<file path="src/rtl/Mesh.sv">
// Shared mesh-router definitions: port count, port index constants and
// the output arbiter state type.
package Mesh;

   localparam int NUM_PORTS = 5;

   localparam int PORT_S = 0;
   localparam int PORT_W = 1;
   localparam int PORT_N = 2;
   localparam int PORT_E = 3;
   localparam int PORT_C = 4;

   typedef enum logic {
      IDLE   = 1'b0,
      LOCKED = 1'b1
   } arb_state_t;

   // Index following idx, wrapping back to 0 after n-1.
   function automatic int next_port(input int idx, input int n);
      return (idx + 1 >= n) ? 0 : idx + 1;
   endfunction

endpackage

</file>
<file path="src/rtl/rr_pick.sv">
// Cyclic first-one finder: first set bit of req at or after ptr, wrapping
// from WIDTH-1 to 0. Outputs are all zero when req is empty.
module rr_pick #(
   parameter  int WIDTH = 5,
   localparam int IW    = $clog2(WIDTH)
) (
   input  logic [WIDTH-1:0] req,
   input  logic [IW-1:0]    ptr,
   output logic [WIDTH-1:0] onehot,
   output logic [IW-1:0]    index
);

   // Scan offsets from farthest to nearest so the nearest hit wins.
   always_comb begin
      int pos;
      pos    = 0;
      onehot = '0;
      index  = '0;
      for (int k = WIDTH - 1; k >= 0; k--) begin
         pos = int'(ptr) + k;
         if (pos >= WIDTH) pos = pos - WIDTH;
         if (req[pos]) begin
            onehot      = '0;
            onehot[pos] = 1'b1;
            index       = IW'(pos);
         end
      end
   end

endmodule

</file>
<file path="src/rtl/output_port_arbiter.sv">
// Wormhole output-port arbiter: round-robin choice among requesters in
// IDLE, then the output stays locked to that owner until its tail flit
// transfers. Optional packet counter enabled by OUTPUT_PORT_ARBITER_PKT_COUNT_EN.
module output_port_arbiter
   import Mesh::*;
#(
   parameter  int WIDTH = NUM_PORTS,
   localparam int IW    = $clog2(WIDTH)
) (
   input  logic             clk,
   input  logic             rst_n,
   input  logic [WIDTH-1:0] req,
   input  logic [WIDTH-1:0] tail,
   input  logic             out_ready,
   output logic [WIDTH-1:0] grant,
   output logic [IW-1:0]    sel,
   output logic             out_valid,
   output logic             busy
`ifdef OUTPUT_PORT_ARBITER_PKT_COUNT_EN
   ,
   output logic [15:0]      pkt_count
`endif
);

   arb_state_t       state_q, state_d;
   logic [IW-1:0]    owner_q, owner_d;
   logic [IW-1:0]    ptr_q, ptr_d;
   logic [WIDTH-1:0] grant_q, grant_d;
   logic [WIDTH-1:0] pick_onehot;
   logic [IW-1:0]    pick_index;
   logic             locked;
   logic             xfer;
   logic             tail_xfer;

   rr_pick #(.WIDTH(WIDTH)) u_pick (
      .req    (req),
      .ptr    (ptr_q),
      .onehot (pick_onehot),
      .index  (pick_index)
   );

   // Transfer qualification; out_ready only ever feeds next-state logic.
   always_comb begin
      locked    = (state_q == LOCKED);
      xfer      = locked && req[owner_q] && out_ready;
      tail_xfer = xfer && tail[owner_q];
   end

   // Next state: lock onto the picked requester, release only on a tail transfer.
   always_comb begin
      state_d = state_q;
      owner_d = owner_q;
      ptr_d   = ptr_q;
      grant_d = grant_q;
      case (state_q)
         IDLE: begin
            if (|req) begin
               state_d = LOCKED;
               owner_d = pick_index;
               grant_d = pick_onehot;
            end
         end
         LOCKED: begin
            if (tail_xfer) begin
               state_d = IDLE;
               grant_d = '0;
               ptr_d   = IW'(next_port(int'(owner_q), WIDTH));
            end
         end
         default: begin
            state_d = IDLE;
            grant_d = '0;
         end
      endcase
   end

   // Arbitration state registers.
   always_ff @(posedge clk or negedge rst_n) begin
      if (!rst_n) begin
         state_q <= IDLE;
         owner_q <= '0;
         ptr_q   <= '0;
         grant_q <= '0;
      end else begin
         state_q <= state_d;
         owner_q <= owner_d;
         ptr_q   <= ptr_d;
         grant_q <= grant_d;
      end
   end

   // Outputs come from state plus the owner's req; nothing from out_ready.
   always_comb begin
      grant     = grant_q;
      sel       = owner_q;
      busy      = locked;
      out_valid = locked && req[owner_q];
   end

`ifdef OUTPUT_PORT_ARBITER_PKT_COUNT_EN
   logic [15:0] pkt_count_q, pkt_count_d;

   // Count completed packets; wraps naturally at 16 bits.
   always_comb begin
      pkt_count_d = pkt_count_q;
      if (tail_xfer) pkt_count_d = pkt_count_q + 16'd1;
   end

   // Packet counter register.
   always_ff @(posedge clk or negedge rst_n) begin
      if (!rst_n) pkt_count_q <= '0;
      else        pkt_count_q <= pkt_count_d;
   end

   assign pkt_count = pkt_count_q;
`endif

endmodule

</file>
<file path="config.mk">
export PLATFORM = asap7
export DESIGN_NAME = output_port_arbiter
export DESIGN_NICKNAME = d
export VERILOG_FILES = /design/src/rtl/Mesh.sv /design/src/rtl/rr_pick.sv /design/src/rtl/output_port_arbiter.sv
export SDC_FILE = /design/constraint.sdc
export NUM_CORES = 1
export LEC_CHECK = 0
export ABC_AREA = 1
export ABC_CLOCK_PERIOD_IN_PS = 1010
export CAP_MARGIN = 20
export CORE_MARGIN = 0.75
export CORE_UTILIZATION = 56
export CORNER = TC
export DETAILED_ROUTE_END_ITERATION = 8
export DONT_BUFFER_PORTS = 1
export GPL_ROUTABILITY_DRIVEN = 1
export PLACE_DENSITY = 0.72
export SYNTH_ARGS = -nofsm -noshare
export SYNTH_HDL_FRONTEND = slang
export SYNTH_SLANG_ARGS = --single-unit
</file>
<file path="constraint.sdc">
# times in ps, capacitances in fF
create_clock -name clk -period 1010 [get_ports clk]
set_input_delay 50.5 -clock clk [delete_from_list [all_inputs] [get_ports clk]]
set_output_delay 50.5 -clock clk [all_outputs]
set_load 3 [all_outputs]
</file>
Word-level counts from Yosys, hierarchy flattened --
Cells that the tools add are included.
Operators by class: $add $sub $neg 10, $lt $le $gt $ge 17, equality and inequality tests 2, multiplexer cells 51, bitwise operators 1, reduce and logical (&&, ||, !) cells 12
Operators with widths (number):
- $ge 32x1->1 const B | 5
- $lt 32x5->1 const B | 5
- $mux 32 | 5
- $ge 32x4->1 const B | 4
- $sub 32x4->32 const B | 4
- $mux 5 | 7
- $bmux 1 s3 | 7
- $mux 1 | 19
- $mux 3 | 6
- $demux 1 s3 | 5
- $pmux 5 s2 | 1
- $add 3x1->4 const B | 2
- $add 3x2->4 const B | 2
- $logic_and 1x1->1 | 8
- $reduce_and 2->1 | 3
- $reduce_or 5->1 | 1
- $add 3x3->4 const B | 1
- $ge 4x3->1 const B | 1
- $lt 3x4->1 const B | 1
- $sub 3x3->4 const B | 1
- $ge 3x3->1 const B | 1
- $ne 2x1->1 const B | 1
- $ne 2x2->1 const B | 1
- $pmux 1 s2 | 1
- $not 1->1 | 1
Storage, ports and cells: flip-flop bits (word level) 12, output and inout bits 10

Longest topological paths before layout --
Gate-level depths: netlist of the first run.
word-level depth 14, gate-level depth with buffers 14

By module --
From an unflattened synthesis of the first run, not the netlist that was laid out.
Unflattened totals: cell total of the unflattened synthesis 259, area, all modules 28.475 um^2
Modules (own cells, without submodules):
- rr_pick | instances 1, cells each 149, area each 14.449 um^2
- output_port_arbiter | instances 1, cells each 110, area each 14.026 um^2

Least setup slack after synthesis of the first run --
Ideal clock, no wire load.
path kind register to register, start register ptr_q[0], end register owner_q[0] (netlist: sel[0]), library setup time 23.8 ps, arrival time 314.3 ps, required time 986.2 ps, slack 671.9 ps, stages on the path, launching flop included 13, path buffers 1, clock period less this slack 338.1 ps, cells stage by stage DFFASRHQNx1 -> BUFx12f -> INVx8 -> NAND2x2 -> NAND2x2 -> AND2x4 -> AO21x1 -> AOI21x1 -> NOR2x1 -> OAI21x1 -> INVx2 -> OA21x2 -> AOI21x1
Between the ends: word-level cells in the longest chain between the ends 11
Ends and longest elaborated chain:
- start, declared | RTL line output_port_arbiter.sv:27 | logic [IW-1:0] ptr_q, ptr_d;
- start signal, assigned | RTL line output_port_arbiter.sv:87 | ptr_q <= ptr_d;
- $add 3x3->4 | RTL line rr_pick.sv:20 | pos = int'(ptr) + k;
- $sub 32x4->32 / $ge 32x4->1 (equally long branches) | RTL line rr_pick.sv:21 | if (pos >= WIDTH) pos = pos - WIDTH;
- $mux 32 | RTL line rr_pick.sv:21
- $bmux 1 s3 | RTL line rr_pick.sv:22 | if (req[pos]) begin
- $mux 1 (implied by the code) (2 in series) | RTL line rr_pick.sv:22
- $mux 3 (4 in series) | RTL line rr_pick.sv:22
- $mux 3 * | RTL line rr_pick.sv:22
- end signal, assigned | RTL line output_port_arbiter.sv:86 | owner_q <= owner_d;
- end, declared | RTL line output_port_arbiter.sv:26 | logic [IW-1:0] owner_q, owner_d;
Every way passes the cells marked *; elsewhere a longest branch is shown, timed or not. The select of a mux whose other input is x is not followed. A chain may end at the register's enable or synchronous reset.

Final worst setup path of the first run --
start register ptr_q[0], end register grant_q[2] (netlist: grant[2])
Between the ends: word-level cells in the longest chain between the ends 14
Ends and longest elaborated chain:
- $add 3x3->4 | RTL line rr_pick.sv:20
- $sub 32x4->32 / $ge 32x4->1 (equally long branches) | RTL line rr_pick.sv:21
- $mux 32 | RTL line rr_pick.sv:21
- $ge 32x1->1 (implied by the code) / $lt 32x5->1 (equally long branches) | RTL line rr_pick.sv:24 | onehot[pos] = 1'b1;
- $logic_and 1x1->1 (implied by the code) | RTL line rr_pick.sv:24
- $mux 1 (implied by the code) | RTL line rr_pick.sv:24
- $demux 1 s3 | RTL line rr_pick.sv:24
- $mux 5 (4 in series) | RTL line rr_pick.sv:22
- $mux 5 * | RTL line rr_pick.sv:22
- $mux 5 * | RTL line output_port_arbiter.sv:57 | if (|req) begin
- $pmux 5 s2 * | RTL line output_port_arbiter.sv:55 | case (state_q)
- end signal, assigned | RTL line output_port_arbiter.sv:88 | grant_q <= grant_d;
- end, declared | RTL line output_port_arbiter.sv:28 | logic [WIDTH-1:0] grant_q, grant_d;
Marks and branches as above.

==> results.sh, run 1 <==
export IMPL_crit_path_start_kind="flop"
export IMPL_cpPeakStageDelay_ps=110
export IMPL_synthCells=216
export IMPL_nets=240
export IMPL_grt_pass1_vias=1670
export IMPL_synth_compound_area_frac=0.3385
export IMPL_drc_errors=0
export IMPL_hold_buffers=1
export IMPL_ys_types=31
export IMPL_io_pins=23
export IMPL_multi_input_area_um2=16.18
export IMPL_skew_ps=3.016
export IMPL_synth_area_leaders="DFFASRHQNx1 19%, AOI21x1 11%, OAI21x1 9.9%"
export IMPL_grt_usage=0.09226
export IMPL_routedWlPerCell_um=1.673
export IMPL_worstMarginPinSlew_ps=125.1
export IMPL_rows=23
export IMPL_synth_main_ff_cell="DFFASRHQNx1"
export IMPL_num_antenna_cells=0
export IMPL_nFillCells=244
export IMPL_maxSlewHeadroom=0.6090
export IMPL_drt_iter0_drc=19
export IMPL_path_clk_slew_ps=25
export IMPL_max_clock_path_buffers=2
export IMPL_min_path_type="in2async"
export IMPL_yosys_area_share_simple=0.3428
export IMPL_drv_cap=0
export IMPL_die_w_um=7.980
export IMPL_cts_resized=0
export IMPL_hold_viol=0
export IMPL_critPathRequiredTime_ps=1035
export IMPL_cts_htree_levels=1
export IMPL_dp_hpwl_um=386.7
export IMPL_first_pass_iters=3
export IMPL_fin_setup_tns_ps=0
export IMPL_cts_setup_buffers=0
export IMPL_min_period_ps=401.0
export IMPL_cts_sinks=12
export IMPL_synthXorXnorAreaFrac=0.006820
export IMPL_cts_root_buf="BUFx2"
export IMPL_numPortBuffers=0
export IMPL_insertion_delay_ps=42
export IMPL_die_area_um2=63.68
export IMPL_cp_end_kind="flop"
export IMPL_viasPerCell=6.559
export IMPL_synth_warnings=1
export IMPL_fmax_mhz=2494
export IMPL_synthAdderAreaFrac=0
export IMPL_setup_viol_count_final=0
export IMPL_synth_top_area_cell="DFFASRHQNx1"
export IMPL_yosysSeqAreaShare=0.1934
export IMPL_path_class="reg2reg"
export IMPL_dpl_cell_area_um2=24.58
export IMPL_routabilityCongestion=0.5200
export IMPL_drive_above_1_share=0.1726
export IMPL_ys_ff_latch=12
export IMPL_synth_commonest_cells="33 x INVx1, 26 x NAND2x1, 24 x AO21x1, 22 x AOI21x1, 20 x OAI21x1"
export IMPL_start_util=0.5893
export IMPL_layout_worst_path_cycle_share=0.3971
export IMPL_tritoncts="built"
export IMPL_worstPathArrival_ps=426
export IMPL_status="complete, no violations"
export IMPL_vias=1784
export IMPL_crit_fanout=10
export IMPL_dieHeight_um=7.980
export IMPL_wl_um=455
export IMPL_critPathSlowestCell="DFFASRHQNx1"
export IMPL_ant_nets=0
export IMPL_grt_pass1_wl_um=770
export IMPL_drv_slew=0
export IMPL_grt_max_degree=13
export IMPL_cts_made_buffers=3
export IMPL_rsz0062_at_grt="false"
export IMPL_netlist_area_um2=23.52
export IMPL_coreArea_um2=39.91
export IMPL_avgSynthCellArea_um2=0.1089
export IMPL_synth_comb_area_leader="simple AND/OR/NAND/NOR gates"
export IMPL_synthArstFlopShare=1.000
export IMPL_regArea_um2=4.549
export IMPL_area_growth_pct=6.507
export IMPL_overflow=0
export IMPL_synth_most_common_cell="INVx1"
export IMPL_synth_top_area_share=0.1934
export IMPL_crit_chain="INVx8 > NAND2x2 > NAND2x2 > AND2x4 > AO21x1 > AOI21x1 > NOR2x1 > OAI21x1 > AO21x1 > AOI21x1 > OAI21x1"
export IMPL_final_cell_area_um2=25.05
==> path summary, 6_finish.rpt <==
path	from	to	slack (ps)	cells after the start
worst min-delay path	rst_n	grant[4]	5	1
worst min register to register	busy	sel[2]	82	2
max in group asynchronous	rst_n	ptr_q[0]	987	1
min in group clk	req[2]	sel[1]	43	4
worst max-delay path	ptr_q[0]	grant[2]	609	11
worst max register to register	ptr_q[0]	grant[2]	609	11
==> worst max-delay path: cells and delay by family, from the launching register on <==
family,cells,cell delay (ps)
flip-flops,1,110
AND/OR/NAND/NOR,4,103
AO/OA/AOI/OAI,6,142
buffers and inverters,1,23
==> layout make-up <==
cell class	instances	area share
inverters	40	0.07916
repair buffers	1	0.002910
flip-flops and latches	12	0.1816
clock buffers	4	0.01572
well taps	46	0.05355
tie cells	12	0.02095
multi-input cells	157	0.6461
==> layout by cell type, fill, tap and decap left out, types with 4 or more instances in the layout <==
master        n
INVx1        33
NAND2x1      26
AO21x1       24
AOI21x1      22
OAI21x1      20
NOR2x1       19
DFFASRHQNx1  12
TIEHIx1      12
AND2x2       11
AND3x1        7
OA21x2        6
NAND2x2       4
BUFx2         4
==> cell families (layout without fill, tap and decap cells) <==
family                    after synthesis  after routing
other                                   1             12
xor gates and xnor gates                1              1
AOI/OAI and AO/OA                      75             75
buffers and inverters                  46             45
DFF                                    12             12
and+or+nand+nor                        81             81
==> through the flow <==
stage                     hold slack, ps  instances  worst slack (ps)    util
after floorplan                    29.34        227             671.9       -
after global placement             29.52        267             611.0  0.6160
after detailed placement           29.52        267             607.0  0.6160
after CTS                          6.376        272             608.9  0.6277
after global routing               5.086        272             593.0  0.6277
final                              5.360        272             609.0  0.6277
==> routing by layer <==
layer / wire length, µm / global-route usage
M6: 0 / 0
M7: 0 / 0
M4: 42 / 0.03048
M3: 245 / 0.2057
M2: 151 / 0.1892
M5: 15 / 0.01738
==> flip-flops by register name, summed over array words and instances (netlist names) <==
| register | count |
|---|---|
| ptr_q | 3 |
| sel | 3 |
| busy | 1 |
| grant | 5 |
Power of run 1 is left out: the tool's default activity adds up to more than one toggle a clock period on the data nets, which glitch-free logic cannot reach.
==> run 2, diff against run 1 <==
--- a/config.mk
+++ b/config.mk
@@ -5,8 +5,8 @@
 export SDC_FILE = /design/constraint.sdc
 export NUM_CORES = 1
 export LEC_CHECK = 0
-export ABC_AREA = 1
-export ABC_CLOCK_PERIOD_IN_PS = 1010
+export ABC_AREA = 0
+export ABC_CLOCK_PERIOD_IN_PS = 420
 export CAP_MARGIN = 20
 export CORE_MARGIN = 0.75
 export CORE_UTILIZATION = 56
==> constraint.sdc (replaced) <==
# times in ps, capacitances in fF
create_clock -name clk -period 420 [get_ports clk]
set_input_delay 21 -clock clk [delete_from_list [all_inputs] [get_ports clk]]
set_output_delay 21 -clock clk [all_outputs]
set_load 3 [all_outputs]
==> run 2 against run 1 <==
Sequential share of layout area is 0.23 points lower. Design area is 1.3% higher. First-iteration DRC count grew to 2.9 times the previous value. Highest routed layer unchanged.
==> results.sh, run 2 <==
export IMPL_die_w_um=8.086
export IMPL_final_cell_mix="20 x INVx1, 20 x AO21x1, 18 x AND2x2"
export IMPL_wl_m4_um=62
export IMPL_rr_worst_depth=7
export IMPL_routedWlPerCell_um=2.008
export IMPL_grt_pass1_wl_um=864
export IMPL_largest_reg_flops=5
export IMPL_post_route_util=0.5992
export IMPL_cts_made_buffers=3
export IMPL_cts_htree_levels=1
export IMPL_r2r_start="ptr_q[1]"
export IMPL_wl_um=528
export IMPL_drt_iter0_drc=55
export IMPL_grt_usage=0.1017
export IMPL_worstPathArrival_ps=413
export IMPL_fmax_mhz=2655
export IMPL_io_pins=23
export IMPL_path_class="reg2reg"
export IMPL_viasPerCell=7.749
export IMPL_grt_pass1_vias=1797
export IMPL_ff2ff_setup_slack_ps=43
export IMPL_maxSlewHeadroom=0.6279
export IMPL_drv_cap=0
export IMPL_synthCells=208
export IMPL_start_util=0.5737
export IMPL_synth_top_area_share=0.1873
export IMPL_tritoncts="built"
export IMPL_synth_top_area_cell="DFFASRHQNx1"
export IMPL_critPathRequiredTime_ps=456
export IMPL_skew_ps=3.585
export IMPL_coreArea_um2=42.34
export IMPL_powerDensity_mw_per_mm2=18610
export IMPL_cts_root_buf="BUFx2"
export IMPL_regArea_um2=4.549
export IMPL_first_pass_iters=4
export IMPL_synth_commonest_cells="20 x AO21x1, 20 x INVx1, 18 x AND2x2, 16 x NAND2x1, 15 x AOI21x1"
export IMPL_nFillCells=252
export IMPL_multi_input_area_um2=16.88
export IMPL_area_growth_pct=4.443
export IMPL_yosysSeqAreaShare=0.1873
export IMPL_report_power_total_mw=0.4722
export IMPL_worstMarginPinSlew_ps=119.1
export IMPL_drc_errors=0
export IMPL_p_leak_nw=17.57
export IMPL_synth_main_ff_cell="DFFASRHQNx1"
export IMPL_netlist_area_um2=24.29
export IMPL_status="complete, no violations"
export IMPL_top_layer_used="M5"
export IMPL_ys_types=37
export IMPL_crit_path_start_kind="flop"
export IMPL_ys_ff_latch=12
export IMPL_hold_viol=0
export IMPL_die_area_um2=65.38
export IMPL_setup_viol_count_final=0
export IMPL_nets=229
export IMPL_routabilityCongestion=0.5545
export IMPL_layout_worst_path_cycle_share=0.8967
export IMPL_m2_length_um=183
export IMPL_dp_hpwl_um=409.9
export IMPL_crit_fanout=11
export IMPL_synthArstFlopShare=1.000
export IMPL_num_antenna_cells=0
export IMPL_max_clock_path_buffers=2
export IMPL_ir_worst_vdd_mv=2.919
export IMPL_synth_warnings=1
export IMPL_cts_resized=0
export IMPL_dieHeight_um=8.086
export IMPL_synth_area_leaders="DFFASRHQNx1 19%, AO21x1 7.2%, AOI21x1 7.2%"
export IMPL_insertion_delay_ps=42
export IMPL_path_clk_slew_ps=25
export IMPL_cts_sinks=12
export IMPL_numPortBuffers=0
export IMPL_overflow=0
export IMPL_drive_above_1_share=0.2977
export IMPL_rsz0062_at_grt="false"
export IMPL_grt_max_degree=23
export IMPL_min_period_ps=376.6
export IMPL_drv_slew=0
export IMPL_vias=2038
export IMPL_cts_setup_buffers=0
export IMPL_ant_nets=0
export IMPL_cp_end_kind="flop"
export IMPL_wl_m3_um=266
export IMPL_avgSynthCellArea_um2=0.1168
export IMPL_fin_setup_tns_ps=0
export IMPL_min_path_type="in2async"
export IMPL_rows=24
export IMPL_timing_rr_end="grant[2]"
[run 2: final cells by class]
cell class / instances / share of cell area
tie cells: 12 / 0.02069
well taps: 48 / 0.05517
flip-flops and latches: 12 / 0.1793
inverters: 23 / 0.04138
clock buffers: 4 / 0.01552
multi-input cells: 157 / 0.6655
repair buffers: 7 / 0.02241
[run 2: layer usage]
metal | vias up | track usage
M7 | - | 0
M6 | 0 | 0
M5 | 0 | 0.02392
M4 | 21 | 0.02331
M3 | 175 | 0.2103
M2 | 1084 | 0.2302
M1 | 758 | -
[run 2: logic make-up (layout without fill, tap and decap cells)]
kind of cell / after synthesis / count (layout) / synth area share
other: 1 / 12 / 0.001801
DFF: 12 / 12 / 0.1873
buffers and inverters: 38 / 34 / 0.1158
xor gates and xnor gates: 3 / 3 / 0.02041
AOI/OAI and AO/OA: 81 / 81 / 0.3980
and+or+nand+nor: 73 / 73 / 0.2767
[run 2: worst max-delay path by stage]
stage	start	endpoint	cells after the start
global route	ptr_q[1]	grant[2]	7
global placement	ptr_q[0]	sel[1]	8
finish	ptr_q[1]	grant[2]	7
detailed placement	ptr_q[0]	sel[1]	8
CTS	ptr_q[0]	sel[1]	8
floorplan	ptr_q[0]	sel[1]	8
[run 2: stage by stage]
stage	setup WS [ps]	std cells	hold WS [ps]	area, µm²
finish	43.40	263	9.214	25.37
global route	31.69	263	11.15	25.37
floorplan	103.7	219	-0.1627	24.77
CTS	44.87	263	8.818	25.37
global placement	50.91	256	0.09838	24.76
detailed placement	50.56	256	0.1114	24.76
[run 2: critical path: stages, from the launching register on]
cell,delay [ps]
DFFASRHQNx1,96
INVx1,53
AO31x2,33
AOI221x1,25
AOI22x1,62
AOI21x1,25
OA211x2,44
AO221x1,31
[run 2: what timing repair did]
| item | 4_1_cts | 5_1_grt |
|---|---|---|
| hold buffers | 3 | 0 |
| endpoints found under the hold margin | 12 | 0 |
| endpoints found under the setup margin | 0 | 0 |
[run 2: power by group]
part	internal [mW]	switching (mW)
sequential	0.0529	0.0206
clock	0.0152	0.0119
combinational	0.162	0.209
total	0.230	0.242
(Power assumes the default switching activity.)
==> run 3, diff against run 2 <==
--- a/config.mk
+++ b/config.mk
@@ -6,7 +6,7 @@
 export NUM_CORES = 1
 export LEC_CHECK = 0
 export ABC_AREA = 0
-export ABC_CLOCK_PERIOD_IN_PS = 420
+export ABC_CLOCK_PERIOD_IN_PS = 460
 export CAP_MARGIN = 20
 export CORE_MARGIN = 0.75
 export CORE_UTILIZATION = 56
==> constraint.sdc (replaced) <==
# times in ps, capacitances in fF
create_clock -name clk -period 460 [get_ports clk]
set_input_delay 23 -clock clk [delete_from_list [all_inputs] [get_ports clk]]
set_output_delay 23 -clock clk [all_outputs]
set_load 3 [all_outputs]
==> run 3 against run 2 <==
Sequential cell count did not move. Via count rose by 1.9%. Critical endpoint unchanged. Design area fell by 0.80%. Global-route usage fell by 0.21 points. Worst setup slack improved by 34 ps. Sequential power fell by 7.6%. Register-to-register slack improved by 34 ps. Sequential share of layout area rose by 0.15 points. Power fell by 10%. Critical path depth rose by 1.
==> results.sh, run 3 (same netlist as run 2, synthesis figures left out) <==
export IMPL_io_pins=23
export IMPL_insertion_delay_ps=41
export IMPL_tritoncts="built"
export IMPL_dp_hpwl_um=395.8
export IMPL_wl_um=530
export IMPL_num_antenna_cells=0
export IMPL_first_pass_iters=4
export IMPL_nFillCells=246
export IMPL_drc_errors=0
export IMPL_p_leak_nw=17.33
export IMPL_cts_root_buf="BUFx2"
export IMPL_path_clk_slew_ps=24
export IMPL_fmax_mhz=2615
export IMPL_cpPeakStageDelay_ps=85
export IMPL_grt_usage=0.09953
export IMPL_dieHeight_um=8.086
export IMPL_hold_viol=0
export IMPL_cts_made_buffers=3
export IMPL_nets=228
export IMPL_cts_resized=0
export IMPL_m2_length_um=178
export IMPL_min_period_ps=382.4
export IMPL_cts_htree_levels=1
export IMPL_overflow=0
export IMPL_worstPathArrival_ps=419
export IMPL_die_area_um2=65.38
export IMPL_grt_pass1_vias=1822
export IMPL_cp_depth=8
export IMPL_ir_worst_vdd_mv=3.355
export IMPL_routabilityCongestion=0.5489
export IMPL_ff2ff_setup_slack_ps=78
export IMPL_skew_ps=2.991
export IMPL_r2r_start="ptr_q[0]"
export IMPL_rows=24
export IMPL_die_w_um=8.086
export IMPL_cts_sinks=12
export IMPL_worstMarginPinSlew_ps=119.0
export IMPL_grt_pass1_wl_um=856
export IMPL_cts_setup_buffers=0
export IMPL_status="complete, no violations"
export IMPL_setup_viol_count_final=0
export IMPL_start_util=0.5737
export IMPL_drv_slew=0
export IMPL_rr_worst_depth=8
export IMPL_crit_fanout=20
export IMPL_startpoint="ptr_q[0]"
export IMPL_dp_cells=255
export IMPL_ant_nets=0
export IMPL_powerDensity_mw_per_mm2=16810
export IMPL_vias=2076
export IMPL_final_cell_mix="20 x INVx1, 20 x AO21x1, 18 x AND2x2"
export IMPL_largest_reg_flops=5
export IMPL_timing_critical_path_buf_inv=1
export IMPL_timing_rr_end="grant[2]"
export IMPL_multi_input_area_um2=16.88
export IMPL_maxSlewHeadroom=0.6281
export IMPL_stdcell_count=261
export IMPL_max_clock_path_buffers=2
export IMPL_crit_path_end="grant[2]"
export IMPL_cp_end_kind="flop"
export IMPL_grt_max_degree=24
export IMPL_critPathSlowestCell="DFFASRHQNx1"
export IMPL_rsz0062_at_grt="false"
export IMPL_routedWlPerCell_um=2.031
export IMPL_critPathRequiredTime_ps=497
export IMPL_regArea_um2=4.549
export IMPL_wl_m4_um=62
export IMPL_drive_above_1_share=0.2911
export IMPL_area_growth_pct=3.603
export IMPL_cp_top_family="compound AO/OA/AOI/OAI gates"
export IMPL_layout_worst_path_cycle_share=0.8314
export IMPL_fin_setup_tns_ps=0
export IMPL_crit_path_start_kind="flop"
export IMPL_viasPerCell=7.954
export IMPL_drt_iter0_drc=79
export IMPL_drv_cap=0
export IMPL_coreArea_um2=42.34
export IMPL_numPortBuffers=0
export IMPL_report_power_total_mw=0.4231
export IMPL_min_path_type="in2async"
export IMPL_wl_m3_um=274
export IMPL_path_class="reg2reg"
export IMPL_crit_chain="BUFx3 > XNOR2x1 > AND2x2 > OR3x1 > OA21x2 > AO21x1 > OA211x2 > AO221x1"
run 3: changes by cell type in the layout (fill, tap and decap cells not counted):
cell / delta
BUFx3: -2
BUFx6f: +1
BUFx8: -1
run 3: per-stage QoR:
stage	hold slack, ps	util	setup WS (ps)	cell area, µm²
4_1_cts	14.24	0.5944	84.39	25.17
3_5_place_dp	2.095	0.5840	88.54	24.73
3_3_place_gp	2.078	0.5840	88.86	24.73
6_report	13.22	0.5944	77.56	25.17
2_1_floorplan	1.837	-	143.7	24.77
5_1_grt	15.45	0.5944	72.77	25.17
run 3: power breakdown:
group	internal (mW)	switching, mW
registers	0.0483	0.0196
logic	0.148	0.190
clock network	0.00677	0.0106
total	0.203	0.220
run 3: worst reg2reg max path: stages, from the launching register on:
cell,delay (ps)
DFFASRHQNx1,85
BUFx3,50
XNOR2x1,47
AND2x2,35
OR3x1,34
OA21x2,39
AO21x1,27
OA211x2,30
AO221x1,31
run 3: metal layers:
metal,track usage,part of all wire,vias up
M3,0.2151,0.52,182
M6,0,0,0
M2,0.2199,0.34,1116
M7,0,0,-
M4,0.01701,0.12,20
M5,0.02326,0.028,2
M1,-,-,756
run 3: layout make-up:
class,instances,share of cell area
inverters,23,0.04171
multi-input cells,157,0.6709
clock buffers,3,0.008691
repair buffers,6,0.02144
tie cells,12,0.02086
flip-flops and latches,12,0.1808
well taps,48,0.05562
run 3: timing repair:
| item | in CTS | in global routing |
|---|---|---|
| hold buffers | 3 | 0 |
| endpoints found under the hold margin | 12 | 0 |
| endpoints found under the setup margin | 0 | 0 |
run 3: worst min-delay path by stage:
| stage | endpoint | from | slack, ps |
|---|---|---|---|
| 2_1_floorplan | busy | rst_n | 2 |
| 3_3_place_gp | ptr_q[2] | rst_n | 2 |
| 5_1_grt | grant[0] | rst_n | 15 |
| 4_1_cts | grant[1] | rst_n | 14 |
| 6_report | grant[3] | rst_n | 13 |
| 3_5_place_dp | ptr_q[2] | rst_n | 2 |
